==> config.mk <==
export PLATFORM = asap7
export DESIGN_NAME = reg_writeback_queue_flat
export DESIGN_NICKNAME = d
export VERILOG_FILES = /design/src/rtl/reg_writeback_queue_if.sv /design/src/rtl/reg_writeback_queue.sv /design/src/flat_wrapper.sv
export SDC_FILE = /design/constraint.sdc
export NUM_CORES = 1
export LEC_CHECK = 0
export ABC_AREA = 1
export BUFFER_PORTS_ARGS = -buffer_cell BUFx3_ASAP7_75t_R
export CORE_MARGIN = 1.5
export CORE_UTILIZATION = 63
export CORNER = BC
export CTS_CLUSTER_DIAMETER = 50
export CTS_CLUSTER_SIZE = 12
export DETAILED_ROUTE_END_ITERATION = 16
export PLACE_DENSITY = 0.95
export SLEW_MARGIN = 20
export SYNTH_ARGS = -nofsm -noshare
export SYNTH_HDL_FRONTEND = slang
export SYNTH_SLANG_ARGS = --single-unit
==> constraint.sdc <==
# times in ps, capacitances in fF
create_clock -name clk -period 478 [get_ports clk]
set_input_delay 23.9 -clock clk [delete_from_list [all_inputs] [get_ports clk]]
set_output_delay 23.9 -clock clk [all_outputs]
set_load 5 [all_outputs]
==> src/rtl/reg_writeback_queue_if.sv <==
// Producer-side push channel of the register write-back queue.
// The producer (master) offers a destination index and result; the queue (slave) accepts it.
interface reg_writeback_queue_if #(
  parameter int DATA_WIDTH = 16,
  parameter int ADDR_WIDTH = 3
);
  // Handshake: a word transfers on a rising edge where wr_valid && wr_ready.
  // The master holds wr_valid, wr_dr and wr_data stable until that edge.
  // wr_ready may depend on same-cycle inputs (flush) but never on wr_valid.
  logic                  wr_valid;
  logic                  wr_ready;
  logic [ADDR_WIDTH-1:0] wr_dr;
  logic [DATA_WIDTH-1:0] wr_data;

  modport master (
    output wr_valid,
    output wr_dr,
    output wr_data,
    input  wr_ready
  );

  modport slave (
    input  wr_valid,
    input  wr_dr,
    input  wr_data,
    output wr_ready
  );
endinterface

==> src/rtl/reg_writeback_queue.sv <==
// FIFO of pending register-file writes with hazard lookup and NZP update on commit.
// Optional macro WB_FORWARD_EN enables youngest-entry data forwarding for sr1/sr2.
module reg_writeback_queue #(
  parameter int DATA_WIDTH = 16,
  parameter int ADDR_WIDTH = 3,
  parameter int DEPTH      = 4
) (
  input  logic                     clk,
  input  logic                     reset,
  reg_writeback_queue_if.slave     wr,
  input  logic                     drain_en,
  input  logic                     flush,
  output logic [DATA_WIDTH-1:0]    rf_din,
  output logic [ADDR_WIDTH-1:0]    rf_dr,
  output logic                     rf_ld_reg,
  input  logic [ADDR_WIDTH-1:0]    sr1,
  input  logic [ADDR_WIDTH-1:0]    sr2,
  output logic                     sr1_pending,
  output logic                     sr2_pending,
  output logic [DATA_WIDTH-1:0]    sr1_fwd_data,
  output logic [DATA_WIDTH-1:0]    sr2_fwd_data,
  output logic [2:0]               nzp,
  output logic [$clog2(DEPTH):0]   count
);

  localparam int PTR_W = $clog2(DEPTH);
  localparam int CNT_W = PTR_W + 1;
  localparam logic [CNT_W-1:0] FULL_COUNT = CNT_W'(DEPTH);

  logic [ADDR_WIDTH-1:0] slot_dr   [DEPTH];
  logic [DATA_WIDTH-1:0] slot_data [DEPTH];
  logic [DEPTH-1:0]      slot_valid;

  logic [PTR_W-1:0] head;
  logic [PTR_W-1:0] tail;
  logic [CNT_W-1:0] count_q;
  logic [2:0]       nzp_q;

  logic       not_empty;
  logic       push;
  logic       pop;
  logic       din_neg;
  logic       din_zero;
  logic [2:0] nzp_next;

  logic [DEPTH-1:0] sr1_hit;
  logic [DEPTH-1:0] sr2_hit;

  // Ready ignores a same-cycle pop so a full queue never accepts.
  assign not_empty   = (count_q != '0);
  assign wr.wr_ready = (count_q != FULL_COUNT) && !flush;
  assign push        = wr.wr_valid && wr.wr_ready;

  assign rf_ld_reg = not_empty && drain_en && !flush;
  assign pop       = rf_ld_reg;
  assign rf_din    = not_empty ? slot_data[head] : '0;
  assign rf_dr     = not_empty ? slot_dr[head]   : '0;

  assign din_neg  = rf_din[DATA_WIDTH-1];
  assign din_zero = (rf_din == '0);
  assign nzp_next = {din_neg, din_zero, !din_neg && !din_zero};

  assign count = count_q;
  assign nzp   = nzp_q;

  // Payload slots are not reset; only the valid bits and pointers matter.
  always_ff @(posedge clk) begin
    if (!reset) begin
      head       <= '0;
      tail       <= '0;
      count_q    <= '0;
      slot_valid <= '0;
      nzp_q      <= 3'b010;
    end else if (flush) begin
      head       <= '0;
      tail       <= '0;
      count_q    <= '0;
      slot_valid <= '0;
    end else begin
      if (push) begin
        slot_dr[tail]    <= wr.wr_dr;
        slot_data[tail]  <= wr.wr_data;
        slot_valid[tail] <= 1'b1;
        tail             <= tail + 1'b1;
      end
      if (pop) begin
        slot_valid[head] <= 1'b0;
        head             <= head + 1'b1;
        nzp_q            <= nzp_next;
      end
      case ({push, pop})
        2'b10:   count_q <= count_q + 1'b1;
        2'b01:   count_q <= count_q - 1'b1;
        default: count_q <= count_q;
      endcase
    end
  end

  always_comb begin
    sr1_hit = '0;
    sr2_hit = '0;
    for (int i = 0; i < DEPTH; i++) begin
      sr1_hit[i] = slot_valid[i] && (slot_dr[i] == sr1);
      sr2_hit[i] = slot_valid[i] && (slot_dr[i] == sr2);
    end
  end

  assign sr1_pending = |sr1_hit;
  assign sr2_pending = |sr2_hit;

`ifdef WB_FORWARD_EN
  logic [PTR_W-1:0] age_idx;

  // Walk slots oldest-to-youngest from head so the last hit wins, independent of wrap.
  always_comb begin
    sr1_fwd_data = '0;
    sr2_fwd_data = '0;
    age_idx      = head;
    for (int i = 0; i < DEPTH; i++) begin
      age_idx = head + PTR_W'(i);
      if (sr1_hit[age_idx]) sr1_fwd_data = slot_data[age_idx];
      if (sr2_hit[age_idx]) sr2_fwd_data = slot_data[age_idx];
    end
  end
`else
  assign sr1_fwd_data = '0;
  assign sr2_fwd_data = '0;
`endif

endmodule

==> src/flat_wrapper.sv <==
// flat-port wrapper written by rule: the top's interface ports become plain ports
module reg_writeback_queue_flat 
#(
  parameter int DATA_WIDTH = 16,
  parameter int ADDR_WIDTH = 3,
  parameter int DEPTH      = 4
)
  (clk, reset, drain_en, flush, rf_din, rf_dr, rf_ld_reg, sr1, sr2, sr1_pending, sr2_pending, sr1_fwd_data, sr2_fwd_data, nzp, count, wr_wr_valid, wr_wr_dr, wr_wr_data, wr_wr_ready);
  reg_writeback_queue_if #(.DATA_WIDTH(DATA_WIDTH), .ADDR_WIDTH(ADDR_WIDTH)) wr_i ();
  input  logic clk;
  input  logic reset;
  input  logic drain_en;
  input  logic flush;
  output logic [DATA_WIDTH-1:0] rf_din;
  output logic [ADDR_WIDTH-1:0] rf_dr;
  output logic rf_ld_reg;
  input  logic [ADDR_WIDTH-1:0] sr1;
  input  logic [ADDR_WIDTH-1:0] sr2;
  output logic sr1_pending;
  output logic sr2_pending;
  output logic [DATA_WIDTH-1:0] sr1_fwd_data;
  output logic [DATA_WIDTH-1:0] sr2_fwd_data;
  output logic [2:0] nzp;
  output logic [$clog2(DEPTH):0] count;
  input wire logic [$bits(wr_i.wr_valid)-1:0] wr_wr_valid;
  input wire logic [$bits(wr_i.wr_dr)-1:0] wr_wr_dr;
  input wire logic [$bits(wr_i.wr_data)-1:0] wr_wr_data;
  output wire logic [$bits(wr_i.wr_ready)-1:0] wr_wr_ready;
  assign wr_i.wr_valid = wr_wr_valid;
  assign wr_i.wr_dr = wr_wr_dr;
  assign wr_i.wr_data = wr_wr_data;
  assign wr_wr_ready = wr_i.wr_ready;
  reg_writeback_queue #(.DATA_WIDTH(DATA_WIDTH), .ADDR_WIDTH(ADDR_WIDTH), .DEPTH(DEPTH)) u_core (.clk(clk), .reset(reset), .wr(wr_i), .drain_en(drain_en), .flush(flush), .rf_din(rf_din), .rf_dr(rf_dr), .rf_ld_reg(rf_ld_reg), .sr1(sr1), .sr2(sr2), .sr1_pending(sr1_pending), .sr2_pending(sr2_pending), .sr1_fwd_data(sr1_fwd_data), .sr2_fwd_data(sr2_fwd_data), .nzp(nzp), .count(count));
endmodule
==> impl_metrics.json <==
{
  "rsz0062_at_grt": "no",
  "syn_area_sq_um": 78.4,
  "syn_area_per_cell_sq_um": 0.121,
  "start_util": 0.653,
  "die_w_microns": 14.2,
  "core_area_sq_um": 120,
  "grt_pass1_wl_microns": 2400,
  "vias_per_cell": 6.65,
  "ys_warn_count": 1,
  "total_leakage_power_uw": 0.0570,
  "cts_hold_buf": 33,
  "start_kind": "flip-flop",
  "drt_iter0_drc": 127,
  "path_cells": "AND3x1 -> BUFx3 -> INVx2 -> NAND3x2 -> INVx3 -> BUFx3",
  "slew_headroom": 0.539,
  "drt_wl_total_microns": 1490,
  "cts_setup_buffers": 0,
  "crit_arrival_ps": 270,
  "peakVddDrop_mv": 4.57,
  "dr.pass1.iters": 4,
  "dpl.hpwl_microns": 1040,
  "grt_pass1_vias": 5209,
  "cts.sinks": 92,
  "tightest_slew_ps": 148,
  "grt-ovfl-total": 0,
  "cts_resized": 0,
  "rows": 40,
  "p_total_uw": 750,
  "final_common_cell": "NAND2x1",
  "numCtsBuffers": 9,
  "dieArea_sq_um": 200,
  "io_pins": 91,
  "root_buffer": "BUFx4",
  "finalHoldViolations": 0,
  "grt_start_max_net_pins": 50,
  "path_max_fanout": 19,
  "critPathRequiredTime_ps": 454,
  "p_per_area_nw_per_um2": 8620,
  "fmax_ghz": 3.40,
  "ys_seq_area_frac": 0.342,
  "slew_viol_final": 0,
  "cts_tree": "done",
  "ant_nets": 0,
  "clock_skew_ps": 3.59,
  "clockBufferDepth": 2,
  "n_fill_cell": 577,
  "netlist_instances": 646,
  "dieHeight_microns": 14.2,
  "critPathCaptureType": "primary output",
  "setup_viol": 0,
  "grt_use_total": 0.0928,
  "period_share": 0.615,
  "insertion_delay_ps": 51,
  "status": "finished, final reports clean",
  "cts.clk_slew.worst_paths_ps": 21,
  "layout-drive-gt1-share": 0.327,
  "maxCapViolCount": 0,
  "slowest_stage": "DFFHQNx1",
  "vias": 5403,
  "mostFrequentLayoutCells": "110 x NAND2x1, 91 x DFFHQNx1, 66 x INVx1",
  "period_minus_slack_ps": 294,
  "hold_class": "input pin to flip-flop",
  "place.gp.congestion": 0.584,
  "wire_per_inst_microns": 1.83,
  "fin_tns_setup_ps": 0,
  "yosys.cell_types.count": 32,
  "cp_slowest_stage_delay_ps": 52,
  "layout.nets": 757,
  "port_buffers": 58,
  "cp_common_cell": "BUFx3",
  "critical_path_class": "flip-flop to primary output",
  "ys_ff_latch": 92,
  "cts_htree_levels": 3,
  "n_antenna_cell": 0,
  "area_delta_synth_final_pct": 10.9,
  "drc": 0
}
-- worst paths after layout --
path              startpoint              end  slack, ps  cells after the start
max          u_core.count[1]        rf_ld_reg        184                      6
min reg2reg   u_core.head[1]        flip-flop         45                      1
max reg2reg  u_core.count[1]  u_core.count[2]        212                      9
min                    reset    u_core.nzp[1]          3                      4
-- cell type report --
cell class / instances / area, sq um / share of cell area
clock buffer: 13 / 2.06 / 0.0236
clock inverter: 3 / 0.248 / 0.00285
inverter: 70 / 3.15 / 0.0362
multi-input combinational: 418 / 42.5 / 0.488
sequential: 92 / 26.8 / 0.309
tap: 80 / 2.33 / 0.0268
tie: 32 / 1.40 / 0.0161
timing repair buffer: 104 / 8.47 / 0.0974
-- routing by layer --
metal / GRT usage / wire (microns) / vias to the layer above
M5: 0.0348 / 73 / 0
M3: 0.188 / 721 / 318
M1: - / - / 2151
M7: 0 / 0 / -
M4: 0.0278 / 142 / 70
M6: 0 / 0 / 0
M2: 0.203 / 551 / 2864
-- logic make-up (layout without fill, tap and decap cells) --
group                  after synthesis  count (layout)  synth area share
other                                1              32          0.000558
AND/OR/NAND/NOR                    220             220             0.261
XOR/XNOR                            25              25            0.0511
flip-flops                          92              92             0.342
buffers and inverters              135             190             0.116
AO/OA/AOI/OAI                      173             173             0.230
-- registers in the layout, summed over array words and instances (netlist names), named ones only --
register           count
u_core.count           3
u_core.head            2
u_core.nzp             3
u_core.slot_data      64
u_core.slot_dr        12
u_core.slot_valid      4
u_core.tail            2
-- synthesized netlist by cell type, drive strengths merged --
library cell  count  area (sq um)
NAND3             4         0.773
TIELO             1        0.0437
DFFHQN           92          26.8
INV              70          3.15
OR4               2         0.204
AND2             13          1.25
XOR2             25          4.01
OA211             2         0.233
AO21             45          3.97
OR5               2         0.233
AOI21            35          4.08
NAND2           114          10.2
OAI21            25          2.92
OA21             64          6.53
BUF              65          5.92
OAI22             2         0.292
AND4              7         0.714
OR2               2         0.175
AND5              1         0.117
AND3              7         0.612
NOR3              2         0.321
NOR2             66          5.83
-- report_power, final --
part	leakage, uW	total, uW	switching (uW)	internal (uW)
registers	0.0131	346	20.2	326
logic	0.0419	182	92.0	89.7
clock network	0.00201	222	104	119
total	0.0570	750	216	534
-- metrics by stage --
step | utilization | setup slack [ps] | area [sq um] | hold WS, ps | cells
after floorplan | - | 271 | 79.8 | 29.5 | 677
after global placement | 0.679 | 220 | 81.5 | 42.7 | 753
after detailed placement | 0.679 | 213 | 81.5 | 42.8 | 753
after CTS | 0.718 | 185 | 86.2 | 0.00237 | 802
after global routing | 0.724 | 170 | 87.0 | 0.352 | 812
final | 0.724 | 184 | 87.0 | 3.16 | 812
-- worst max-delay path, delay by kind of cell (launching register included) --
kind,cells,cell delay (ps)
buffers and inverters,4,102
and+or+nand+nor,2,57
DFF,1,52
Power figures use the tool's default switching activity.
